===== src/rtl/mips_muldiv.sv =====
`default_nettype none
// ============================================================================
//  Module   : mips_muldiv
//  Purpose  : Multi-cycle secondary ALU owning HI/LO. Executes MULT, MULTU,
//             DIV, DIVU (radix-2, one bit per cycle) plus MTHI/MTLO/MFHI/MFLO.
//  Revision : 1.0 - initial release
// ============================================================================
module mips_muldiv #(
  parameter int CYCLES = 32
) (
  input  logic        i_clk,
  input  logic        i_rst_n,
  input  logic        i_en,
  input  logic [2:0]  i_op,
  input  logic [31:0] i_a,
  input  logic [31:0] i_b,
  output logic [31:0] o_result,
  output logic        o_stall,
  output logic        o_busy,
  output logic [31:0] o_hi,
  output logic [31:0] o_lo
);

  localparam int CW = $clog2(CYCLES + 1);

  localparam logic [2:0] OP_MFHI = 3'b000;
  localparam logic [2:0] OP_MTHI = 3'b001;
  localparam logic [2:0] OP_MFLO = 3'b010;
  localparam logic [2:0] OP_MTLO = 3'b011;

  typedef enum logic [1:0] {
    ST_IDLE = 2'd0,
    ST_CALC = 2'd1,
    ST_DONE = 2'd2
  } state_t;

  state_t        state_q, state_d;
  logic [CW-1:0] cnt_q, cnt_d;
  // Multiply: {partial product high, remaining multiplier bits}
  // Divide:   {partial remainder, dividend bits / quotient bits}
  logic [63:0]   acc_q, acc_d;
  // Multiplicand (multiply) or divisor (divide) magnitude
  logic [31:0]   opnd_q, opnd_d;
  logic          is_div_q, is_div_d;
  logic          neg_lo_q, neg_lo_d;   // negate product / quotient
  logic          neg_hi_q, neg_hi_d;   // negate remainder (divide only)
  logic [31:0]   hi_q, hi_d;
  logic [31:0]   lo_q, lo_d;

  // Operand magnitudes and sign bookkeeping for the op being accepted
  logic        w_signed;
  logic        w_a_neg, w_b_neg;
  logic [31:0] w_a_mag, w_b_mag;

  // Single-iteration datapath results
  logic [32:0] w_mul_sum;
  logic [63:0] w_mul_next;
  logic [32:0] w_div_trial;
  logic [32:0] w_div_diff;
  logic        w_div_ge;
  logic [63:0] w_div_next;
  logic [63:0] w_prod_fix;

  // Operand conditioning and one shift-add / shift-subtract step
  always_comb begin
    w_signed    = ~i_op[0];
    w_a_neg     = w_signed & i_a[31];
    w_b_neg     = w_signed & i_b[31];
    w_a_mag     = w_a_neg ? (32'd0 - i_a) : i_a;
    w_b_mag     = w_b_neg ? (32'd0 - i_b) : i_b;

    w_mul_sum   = {1'b0, acc_q[63:32]} + (acc_q[0] ? {1'b0, opnd_q} : 33'd0);
    w_mul_next  = {w_mul_sum, acc_q[31:1]};

    // Remainder shifted left with the next dividend bit; the remainder is
    // always below the divisor so 33 bits cannot overflow.
    w_div_trial = acc_q[63:31];
    w_div_diff  = w_div_trial - {1'b0, opnd_q};
    w_div_ge    = ~w_div_diff[32];
    w_div_next  = w_div_ge ? {w_div_diff[31:0], acc_q[30:0], 1'b1}
                           : {acc_q[62:0], 1'b0};

    w_prod_fix  = neg_lo_q ? (64'd0 - acc_q) : acc_q;
  end

  // Next-state, counter, datapath and HI/LO update logic
  always_comb begin
    state_d  = state_q;
    cnt_d    = cnt_q;
    acc_d    = acc_q;
    opnd_d   = opnd_q;
    is_div_d = is_div_q;
    neg_lo_d = neg_lo_q;
    neg_hi_d = neg_hi_q;
    hi_d     = hi_q;
    lo_d     = lo_q;

    unique case (state_q)
      ST_IDLE: begin
        if (i_en) begin
          if (i_op[2]) begin
            is_div_d = i_op[1];
            cnt_d    = CW'(CYCLES);
            state_d  = ST_CALC;
            neg_hi_d = i_op[1] & w_a_neg;
            neg_lo_d = w_a_neg ^ w_b_neg;
            if (i_op[1]) begin
              acc_d  = {32'd0, w_a_mag};
              opnd_d = w_b_mag;
            end else begin
              acc_d  = {32'd0, w_b_mag};
              opnd_d = w_a_mag;
            end
          end else if (i_op == OP_MTHI) begin
            hi_d = i_a;
          end else if (i_op == OP_MTLO) begin
            lo_d = i_a;
          end
        end
      end

      ST_CALC: begin
        acc_d = is_div_q ? w_div_next : w_mul_next;
        cnt_d = cnt_q - CW'(1);
        if (cnt_q == CW'(1)) begin
          state_d = ST_DONE;
        end
      end

      ST_DONE: begin
        if (is_div_q) begin
          lo_d = neg_lo_q ? (32'd0 - acc_q[31:0])  : acc_q[31:0];
          hi_d = neg_hi_q ? (32'd0 - acc_q[63:32]) : acc_q[63:32];
        end else begin
          lo_d = w_prod_fix[31:0];
          hi_d = w_prod_fix[63:32];
        end
        state_d = ST_IDLE;
      end

      default: begin
        state_d = ST_IDLE;
      end
    endcase
  end

  // State register; reset discards any in-flight operation
  always_ff @(posedge i_clk or negedge i_rst_n) begin
    if (!i_rst_n) begin
      state_q  <= ST_IDLE;
      cnt_q    <= '0;
      acc_q    <= '0;
      opnd_q   <= '0;
      is_div_q <= 1'b0;
      neg_lo_q <= 1'b0;
      neg_hi_q <= 1'b0;
      hi_q     <= '0;
      lo_q     <= '0;
    end else begin
      state_q  <= state_d;
      cnt_q    <= cnt_d;
      acc_q    <= acc_d;
      opnd_q   <= opnd_d;
      is_div_q <= is_div_d;
      neg_lo_q <= neg_lo_d;
      neg_hi_q <= neg_hi_d;
      hi_q     <= hi_d;
      lo_q     <= lo_d;
    end
  end

  // Status and read-data outputs
  always_comb begin
    o_busy  = (state_q != ST_IDLE);
    o_stall = i_en & o_busy;
    o_hi    = hi_q;
    o_lo    = lo_q;
    if (i_op == OP_MFHI) begin
      o_result = hi_q;
    end else if (i_op == OP_MFLO) begin
      o_result = lo_q;
    end else begin
      o_result = 32'd0;
    end
  end

endmodule
`default_nettype wire

===== config.mk =====
export PLATFORM = asap7
export DESIGN_NAME = mips_muldiv
export DESIGN_NICKNAME = d
export VERILOG_FILES = /design/src/rtl/mips_muldiv.sv
export SDC_FILE = /design/constraint.sdc
export NUM_CORES = 1
export LEC_CHECK = 0
export ABC_CLOCK_PERIOD_IN_PS = 875
export BUFFER_PORTS_ARGS = -buffer_cell BUFx2_ASAP7_75t_R
export CAP_MARGIN = 20
export CORE_MARGIN = 2
export CORE_UTILIZATION = 40
export CORNER = TC
export CTS_CLUSTER_SIZE = 28
export DETAILED_ROUTE_END_ITERATION = 8
export PLACE_DENSITY = 0.65
export REMOVE_ABC_BUFFERS = 1
export SETUP_SLACK_MARGIN = 2.0
export SLEW_MARGIN = 15
export SYNTH_ARGS = -nofsm -noshare
export SYNTH_HDL_FRONTEND = slang
export SYNTH_SLANG_ARGS = --single-unit

===== constraint.sdc =====
# times in ps, capacitances in fF
create_clock -name i_clk -period 875 [get_ports i_clk]
set_input_delay 87.5 -clock i_clk [delete_from_list [all_inputs] [get_ports i_clk]]
set_output_delay 87.5 -clock i_clk [all_outputs]
set_load 5 [all_outputs]

After elaboration in Yosys (flattened, before gate mapping)
Cells that the tools add are included.
{"block": "totals", "out_inout_bits": 98, "input_bits": 70, "regBits": 171}
{"block": "op_classes", "n_mux": 33, "eq_ne": 13, "add_sub_neg": 8, "n_reduce_logical": 10, "bitwise_logic": 6}
{"operator": "32-bit two-way mux", "count": 18}
{"operator": "64-bit two-way mux", "count": 5}
{"operator": "32-bit one-hot mux with 2 select lines", "count": 2}
{"operator": "64-bit one-hot mux with 2 select lines", "count": 1}
{"operator": "1-bit by 32-bit subtractor with 32-bit output (first input constant)", "count": 4}
{"operator": "1-bit by 64-bit subtractor with 64-bit output (first input constant)", "count": 1}
{"operator": "32-bit by 32-bit adder with 33-bit output", "count": 1}
{"operator": "33-bit by 32-bit subtractor with 33-bit output", "count": 1}
{"operator": "2-bit inequality test (second input constant)", "count": 7}
{"operator": "6-bit two-way mux", "count": 2}
{"operator": "6-bit one-hot mux with 2 select lines", "count": 1}
{"operator": "3-bit AND reduction", "count": 3}
{"operator": "3-bit by 2-bit == test with 1-bit output (second input constant)", "count": 2}
{"operator": "6-bit by 1-bit == test with 1-bit output (second input constant)", "count": 1}
{"operator": "2-bit two-way mux", "count": 3}
{"operator": "2-bit nonzero test", "count": 3}
{"operator": "6-bit by 1-bit subtractor with 6-bit output (second input constant)", "count": 1}
{"operator": "5-bit AND reduction", "count": 1}
{"operator": "1-bit AND", "count": 4}
{"operator": "2-bit one-hot mux with 2 select lines", "count": 1}
{"operator": "4-bit AND reduction", "count": 1}
{"operator": "3-bit by 1-bit == test with 1-bit output (second input constant)", "count": 1}
{"operator": "3-bit logical NOT", "count": 1}
{"operator": "2-bit by 1-bit == test with 1-bit output (second input constant)", "count": 1}
{"operator": "4 further kinds", "count": 4}

Longest topological paths before layout
Gate-level depths: netlist (run 1).
{"block": "depth", "depth_word": 7, "mapped_depth": 19, "mapped_depth_nobuf": 13}

Least setup slack after synthesis (run 1)
Ideal clock, no wire load.
{"block": "synth_timing", "kind": "register to register", "start": "register acc_q[0]", "end": "register acc_q[55]", "period_less_slack_ps": 636.8, "t_arrival_ps": 609.3, "path_buffers": 6, "required_ps": 847.5, "path_stages_with_launch": 20, "setup_slack_ps": 238.2, "cell_sequence": "DFFASRHQNx1 BUFx3 BUFx2 BUFx2 BUFx2 BUFx2 BUFx2 OR2x2 FAx1 INVx1 OA21x2 OA21x2 OA211x2 OR4x1 AND2x2 OAI21x1 AO21x1 XNOR2x2 AO21x1 OAI22x1"}
{"block": "synth_via", "elab_chain_len": 4}
{"element": "start: declaration", "line_no": "41", "source": "logic [63:0] acc_q, acc_d;"}
{"element": "start signal: assignment", "line_no": "152", "source": "acc_q <= '0;"}
{"element": "start signal: assignment", "line_no": "162", "source": "acc_q <= acc_d;"}
{"element": "32-bit two-way mux", "line_no": "72", "source": "w_mul_sum = {1'b0, acc_q[63:32]} + (acc_q[0] ? {1'b0, opnd_q} : 33'd0);"}
{"element": "32-bit by 32-bit adder with 33-bit output", "line_no": "72"}
{"element": "64-bit two-way mux", "line_no": "123", "source": "acc_d = is_div_q ? w_div_next : w_mul_next;"}
{"element": "64-bit one-hot mux with 2 select lines", "line_no": "98", "source": "unique case (state_q)"}
No other way between the ends.
A chain may end at the register's enable or synchronous reset.

Worst setup path after layout (run 1)
{"block": "layout_timing", "start": "register acc_q[40]", "end": "register acc_q[37]"}
{"block": "layout_via", "elab_chain_len": 4}
{"element": "33-bit by 32-bit subtractor with 33-bit output", "line_no": "78", "source": "w_div_diff = w_div_trial - {1'b0, opnd_q};"}
{"element": "64-bit two-way mux", "line_no": "80", "source": "w_div_next = w_div_ge ? {w_div_diff[31:0], acc_q[30:0], 1'b1}"}
{"element": "64-bit two-way mux", "line_no": "123"}
{"element": "64-bit one-hot mux with 2 select lines", "line_no": "98"}
No other way between the ends.

==> impl_metrics.py, run 1 <==
metrics = {
    "grt": {
        "grt_usage_pct": 10.3,
        "grt_pass1_vias": 19600,
        "grt_pass1_wl_um": 11900,
        "grt_start_max_net_pins": 92,
        "grt-ovfl-total": 0,
    },
    "power": {
        "intPower_w": 0.00179,
        "power.density_mw_per_mm2": 10800,
        "p_switching_w": 0.00149,
        "comb_power_share_pct": 70.5,
        "leakage_nw": 226,
        "swShare_pct": 45.4,
        "p_seq_share_pct": 21.3,
        "p_total_w": 0.00329,
        "ir_drop_mv": 3.26,
        "p_clk_share_pct": 8.2,
    },
    "place": {
        "place_ws_ps": 212,
        "dp_hpwl_um": 6250,
        "io_buffers": 167,
        "gp_congestion": 0.616,
    },
    "die": {
        "chipHeight_um": 30.4,
        "io_pins": 168,
        "die_width_um": 30.4,
        "dieArea_um2": 926,
        "initial_utilization_pct": 40.5,
        "num_rows": 97,
        "core_area_um2": 690,
    },
    "critical_path": {
        "critPathSlowestCell": "NAND2x1",
        "cp_top_family": "compound AO/OA/AOI/OAI gates",
        "critPathMaxFanout": 25,
        "critPathLaunchType": "flop",
        "ff2ff_path_depth": 11,
        "rrSetupSlack_ps": 194,
        "crit_buf_inv": 1,
        "required_ps": 949,
        "critPathKind": "flop to flop",
        "r2r_start": "acc_q[40]",
        "crit_path_frequent_cell": "NAND2x1",
        "reg2reg_to": "acc_q[37]",
        "max_stage_delay_ps": 132,
        "crit_start": "acc_q[40]",
        "crit_end": "acc_q[37]",
        "end_kind": "flop",
        "path_cells": "INVx1 -> AO22x1 -> AO32x1 -> AOI221x1 -> AO21x1 -> NAND2x1 -> AO221x1 -> NAND2x1 -> AND3x1 -> XNOR2x2 -> AO222x2",
        "crit_cells": 11,
        "critPathArrivalTime_ps": 756,
    },
    "detailed_routing": {
        "drcViolationCount": 0,
        "route.layer.m2.wl_um": 3020,
        "first_pass_iters": 4,
        "routed-wl-m4_um": 953,
        "ant_nets": 0,
        "drt_iter0_markers": 650,
        "vias": 23200,
        "wl_m3_um": 3930,
        "wirelength_um": 8210,
        "via_per_inst": 8.60,
        "wl_per_cell_um": 3.05,
    },
    "timing": {
        "hold_viol": 0,
        "period_minus_slack_ps": 681,
        "worst_slack_ps": 194,
        "drv_slew": 0,
        "hold-worst-slack_ps": 18.2,
        "worst_pin_slew_ps": 258,
        "finalSetupTns_ps": 0,
        "fmax_mhz": 1470,
        "skew_ps": 8.45,
        "setup_viol": 0,
        "finalCritPeriodShare_pct": 77.9,
        "max_slew_margin_pct": 19.5,
        "rsz0062_at_grt": "false",
    },
    "synth": {
        "ys_warn_count": 1,
        "async_flop_share_pct": 100,
        "avgSynthCellArea_um2": 0.125,
        "synth_flop_cell": "DFFASRHQNx1",
        "synth_area_um2": 279,
        "synth_cell_type_count": 42,
        "ys_ff_latch": 171,
        "yosysSeqAreaShare_pct": 23.2,
        "syn_inst": 2237,
    },
    "cells_and_area": {
        "nFillCells": 3372,
        "multi_input_area_um2": 194,
        "layout.area.seq_um2": 64.8,
        "fin_nets": 2509,
        "area.growth.synth_to_final_pct": 8.63,
        "n_antenna_cell": 0,
        "drive_gt1_share_pct": 41.9,
    },
    "clocking": {
        "cts_hold_buffers": 0,
        "cts_max_level": 4,
        "clk_pin_slew_ps": 16,
        "cts_sinks": 171,
        "cts_tree": "done",
        "clock_latency_ps": 87,
        "cts_root_buffer": "BUFx8",
        "ctsResizeCount": 0,
        "numCtsBuffers": 17,
        "cts_max_path_buffers": 2,
        "post-cts-setup-buffer-count": 0,
    },
    "job": {
        "drv_cap": 0,
    },
    "run_status": {
        "outcome": "finished clean",
    },
    "hold_path": {
        "hp-class": "input pin to asynchronous set/reset pin",
    },
}
per-stage QoR:
stage / cell area [um^2] / cells / util (%)
after detailed placement: 295 / 2659 / 42.7
after global routing: 303 / 2693 / 44.0
after floorplan: 274 / 2230 / -
final: 303 / 2693 / 44.0
after global placement: 295 / 2658 / 42.7
after CTS: 303 / 2691 / 43.9
cell usage after synthesis (all sizes together) (8+ instances only):
library cell | n | area (um^2)
NOR2 | 77 | 6.74
AO32 | 24 | 2.80
OR2 | 47 | 4.11
OR5 | 8 | 0.933
DFFASRHQN | 171 | 64.8
BUF | 177 | 13.0
AND5 | 9 | 1.22
AO222 | 21 | 3.67
AO221 | 17 | 2.48
AO22 | 11 | 1.44
XOR2 | 51 | 8.18
AND4 | 42 | 4.29
OAI21 | 30 | 3.50
OA21 | 89 | 9.08
OA211 | 152 | 17.7
OR3 | 66 | 5.77
INV | 179 | 7.83
AND2 | 170 | 14.9
AOI21 | 100 | 11.7
AND3 | 80 | 7.00
OAI22 | 40 | 5.83
AOI211 | 11 | 1.92
MAJ | 28 | 3.67
AO21 | 189 | 16.5
NAND2 | 164 | 14.3
OR4 | 16 | 1.63
XNOR2 | 224 | 35.9
state kept, by name (all words and copies together) (netlist names), 2 cells and up:
name and cells:
o_lo 32, acc_q 64, cnt_q 6, o_hi 32, state_q 2, opnd_q 32
routing by layer:
| layer | part of all wire [%] | track usage [%] | vias to the layer above |
|---|---|---|---|
| M6 | 0 | 0 | 0 |
| M4 | 12 | 2.85 | 204 |
| M7 | 0 | 0 | - |
| M3 | 48 | 20.2 | 1821 |
| M1 | - | - | 8057 |
| M5 | 3.7 | 2.76 | 2 |
| M2 | 37 | 24.2 | 13100 |
placed cells by master (no fill, tap or decap), types with 6 or more instances in the layout:
cell / n
OA21x2: 89
AO221x1: 17
OR4x1: 16
AOI211x1: 11
OR3x1: 66
NAND2x1: 164
XOR2x2: 51
OA31x2: 6
AO21x1: 189
INVx1: 177
XNOR2x2: 223
OAI22x1: 40
BUFx3: 16
NOR2x1: 77
OAI21x1: 30
AOI22x1: 6
BUFx2: 166
TIEHIx1: 171
AO31x2: 6
AND3x1: 80
AND4x1: 42
MAJx2: 28
AO22x1: 11
OA211x2: 152
OR5x1: 8
AND5x1: 8
DFFASRHQNx1: 171
AO222x2: 21
AND2x2: 170
AO32x1: 24
BUFx16f: 16
AOI21x1: 100
OR2x2: 47
cell families after synthesis:
group / after synthesis / share of synthesized area (%)
buffers and inverters: 356 / 7.45
other: 1 / 0.0157
AND/OR/NAND/NOR: 686 / 22.2
AO/OA/AOI/OAI: 718 / 29.9
flip-flops: 171 / 23.2
XOR/XNOR: 275 / 15.8
adder cells (fa/ha/maj): 30 / 1.46
cell type report:
class | instances | share of cell area, %
clock buffers | 18 | 1.81
multi-input cells | 1709 | 63.8
inverters | 179 | 2.59
repair buffers | 188 | 4.73
flip-flops and latches | 171 | 21.4
tie cells | 171 | 2.47
clock inverters | 14 | 0.894
well taps | 243 | 2.34
worst min path at each step:
stage | to | depth (start not counted) | from
CTS | acc_q[40] | 1 | i_rst_n
finish | acc_q[43] | 1 | i_rst_n
detailed placement | cnt_q[0] | 1 | cnt_q[0]
global placement | cnt_q[0] | 1 | cnt_q[0]
floorplan | cnt_q[0] | 1 | cnt_q[0]
global route | acc_q[43] | 1 | i_rst_n
power groups by stage:
stage | Clock, W | Sequential (W) | Combinational (W)
2_1_floorplan | 0 | 0.000671 | 0.00194
3_3_place_gp | 0 | 0.000696 | 0.00228
3_5_place_dp | 0 | 0.000700 | 0.00229
4_1_cts | 0.000271 | 0.000695 | 0.00230
5_1_grt | 0.000280 | 0.000711 | 0.00239
6_report | 0.000271 | 0.000700 | 0.00232
(Power assumes the default switching activity.)
==> inputs of run 2 (changes only) <==
--- a/config.mk
+++ b/config.mk
@@ -5,7 +5,7 @@
 export SDC_FILE = /design/constraint.sdc
 export NUM_CORES = 1
 export LEC_CHECK = 0
-export ABC_CLOCK_PERIOD_IN_PS = 875
+export ABC_CLOCK_PERIOD_IN_PS = 690
 export BUFFER_PORTS_ARGS = -buffer_cell BUFx2_ASAP7_75t_R
 export CAP_MARGIN = 20
 export CORE_MARGIN = 2
==> constraint.sdc (replaced) <==
# times in ps, capacitances in fF
create_clock -name i_clk -period 690 [get_ports i_clk]
set_input_delay 69 -clock i_clk [delete_from_list [all_inputs] [get_ports i_clk]]
set_output_delay 69 -clock i_clk [all_outputs]
set_load 5 [all_outputs]
==> run 2 against run 1 <==
Net effect: clock power up 27%; clock-buffer cell count grew 2; register-to-register slack got worse by 150 ps; combinational power up 29%; via count grew 0.84%; sequential share of layout area is 0.13 points lower; flip-flop and latch count stayed put; routed wire length up 1.5%; clock skew grew 0.31 ps; hold slack worse by 9.7 ps; critical path type unchanged; critical endpoint is now acc_q[60]; largest cell class unchanged.
==> impl_metrics.py, run 2 (synthesis gave the netlist of run 1 again) <==
metrics = {
    "timing": {
        "period_minus_slack_ps": 649,
        "worst_slack_ps": 41.0,
        "max_slew_margin_pct": 28.0,
        "drv_slew": 0,
        "setup_viol": 0,
        "finalCritPeriodShare_pct": 94.1,
        "fmax_mhz": 1540,
        "finalSetupTns_ps": 0,
        "hold_viol": 0,
        "worst_pin_slew_ps": 231,
        "skew_ps": 8.76,
        "rsz0062_at_grt": "false",
    },
    "critical_path": {
        "crit_path_frequent_cell": "AO21x1",
        "max_stage_delay_ps": 120,
        "ff2ff_path_depth": 12,
        "critPathArrivalTime_ps": 705,
        "crit_cells": 12,
        "critPathLaunchType": "flop",
        "critPathSlowestCell": "INVx1",
        "required_ps": 746,
        "cp_top_family": "compound AO/OA/AOI/OAI gates",
        "path_cells": "BUFx6f -> INVx1 -> OA21x2 -> AO21x1 -> AO21x1 -> AND4x1 -> OA22x2 -> AO222x2 -> AO31x2 -> XNOR2x2 -> AO21x1 -> OAI22x1",
        "end_kind": "flop",
        "critPathKind": "flop to flop",
        "critPathMaxFanout": 64,
        "crit_buf_inv": 2,
    },
    "detailed_routing": {
        "wl_per_cell_um": 3.07,
        "drcViolationCount": 0,
        "drt_iter0_markers": 685,
        "wl_m3_um": 4000,
        "route.layer.m2.wl_um": 3050,
        "via_per_inst": 8.61,
        "vias": 23400,
        "routed-wl-m4_um": 1020,
        "wirelength_um": 8330,
        "ant_nets": 0,
        "first_pass_iters": 4,
    },
    "clocking": {
        "cts_max_level": 4,
        "cts_root_buffer": "BUFx8",
        "clk_pin_slew_ps": 14,
        "cts_sinks": 171,
        "ctsResizeCount": 0,
        "clock_latency_ps": 86,
        "cts_tree": "done",
        "numCtsBuffers": 17,
        "cts_max_path_buffers": 2,
    },
    "cells_and_area": {
        "stdcell_count": 2714,
        "final_cell_mix": "223 x XNOR2x2, 189 x AO21x1, 177 x INVx1",
        "area.growth.synth_to_final_pct": 9.32,
        "drive_gt1_share_pct": 42.4,
        "layout_commonest_cell": "XNOR2x2",
        "n_antenna_cell": 0,
        "fin_nets": 2530,
        "nFillCells": 3400,
        "largest_register_ffs": 64,
        "top_register": "acc_q",
    },
    "grt": {
        "grt_usage_pct": 10.4,
        "grt_pass1_vias": 20000,
        "grt_start_max_net_pins": 88,
        "grt-ovfl-total": 0,
        "grt_pass1_wl_um": 12100,
    },
    "job": {
        "drv_cap": 0,
    },
    "die": {
        "core_area_um2": 690,
        "num_rows": 97,
        "initial_utilization_pct": 40.5,
        "io_pins": 168,
        "dieArea_um2": 926,
        "die_width_um": 30.4,
        "chipHeight_um": 30.4,
    },
    "hold_path": {
        "hp-class": "input pin to asynchronous set/reset pin",
    },
    "place": {
        "gp_congestion": 0.627,
        "io_buffers": 167,
        "post-place-cells": 2680,
        "dp_hpwl_um": 6430,
        "place_ws_ps": 98.1,
    },
    "run_status": {
        "outcome": "finished clean",
    },
    "power": {
        "power.density_mw_per_mm2": 13700,
        "ir_drop_mv": 4.53,
        "p_total_w": 0.00418,
        "leakage_nw": 229,
    },
}
## run 2: worst paths after layout
kind | startpoint | to | slack (ps)
min in group i_clk | i_a[7] | o_lo[7] | 35
max reg2reg | acc_q[0] | acc_q[60] | 41
min | i_rst_n | opnd_q[8] | 9
min reg2reg | o_hi[21] | o_hi[21] | 64
max | acc_q[0] | acc_q[60] | 41
max in group asynchronous | i_rst_n | acc_q[55] | 470
## run 2: through the flow
stage,instance area [um^2],util (%),hold WS (ps)
after detailed placement,297,43.0,64.3
after global routing,305,44.2,2.11
after global placement,297,43.0,62.9
final,305,44.2,8.58
after CTS,305,44.2,7.56
after floorplan,274,-,47.8
## run 2: what timing repair did
action,in CTS,in global routing
hold buffers,0,1
endpoints found under the hold margin,0,15
setup buffers,0,0
## run 2: cell type report
type	count	area, um^2	area share (%)
timing repair buffer	209	16.5	5.39
clock buffer	20	5.92	1.94
sequential	171	64.8	21.2
inverter	179	7.86	2.57
multi-input combinational	1709	194	63.4
tie	171	7.48	2.45
tap	243	7.09	2.32
clock inverter	12	2.07	0.678
## run 2: power breakdown
group          leakage (nW)  internal (W)  switching [W]  total, W
clock                  11.2      0.000195       0.000151  0.000345
combinational           186       0.00156        0.00142   0.00299
sequential             31.5      0.000538       0.000313  0.000851
## run 2: per-layer routing
metal	up-vias	part of all wire, %	global-route usage (%)
M7	-	0	0
M6	0	0.012	0
M5	4	3.1	2.54
M4	183	12	3.12
M3	1889	48	20.6
M2	13200	37	24.5
M1	8099	-	-
## run 2: worst reg2reg max path: stages (launching register included)
cell	delay, ps
DFFASRHQNx1	91
BUFx6f	49
INVx1	176
OA21x2	52
AO21x1	23
AO21x1	23
AND4x1	44
OA22x2	31
AO222x2	34
AO31x2	26
XNOR2x2	34
AO21x1	23
OAI22x1	16
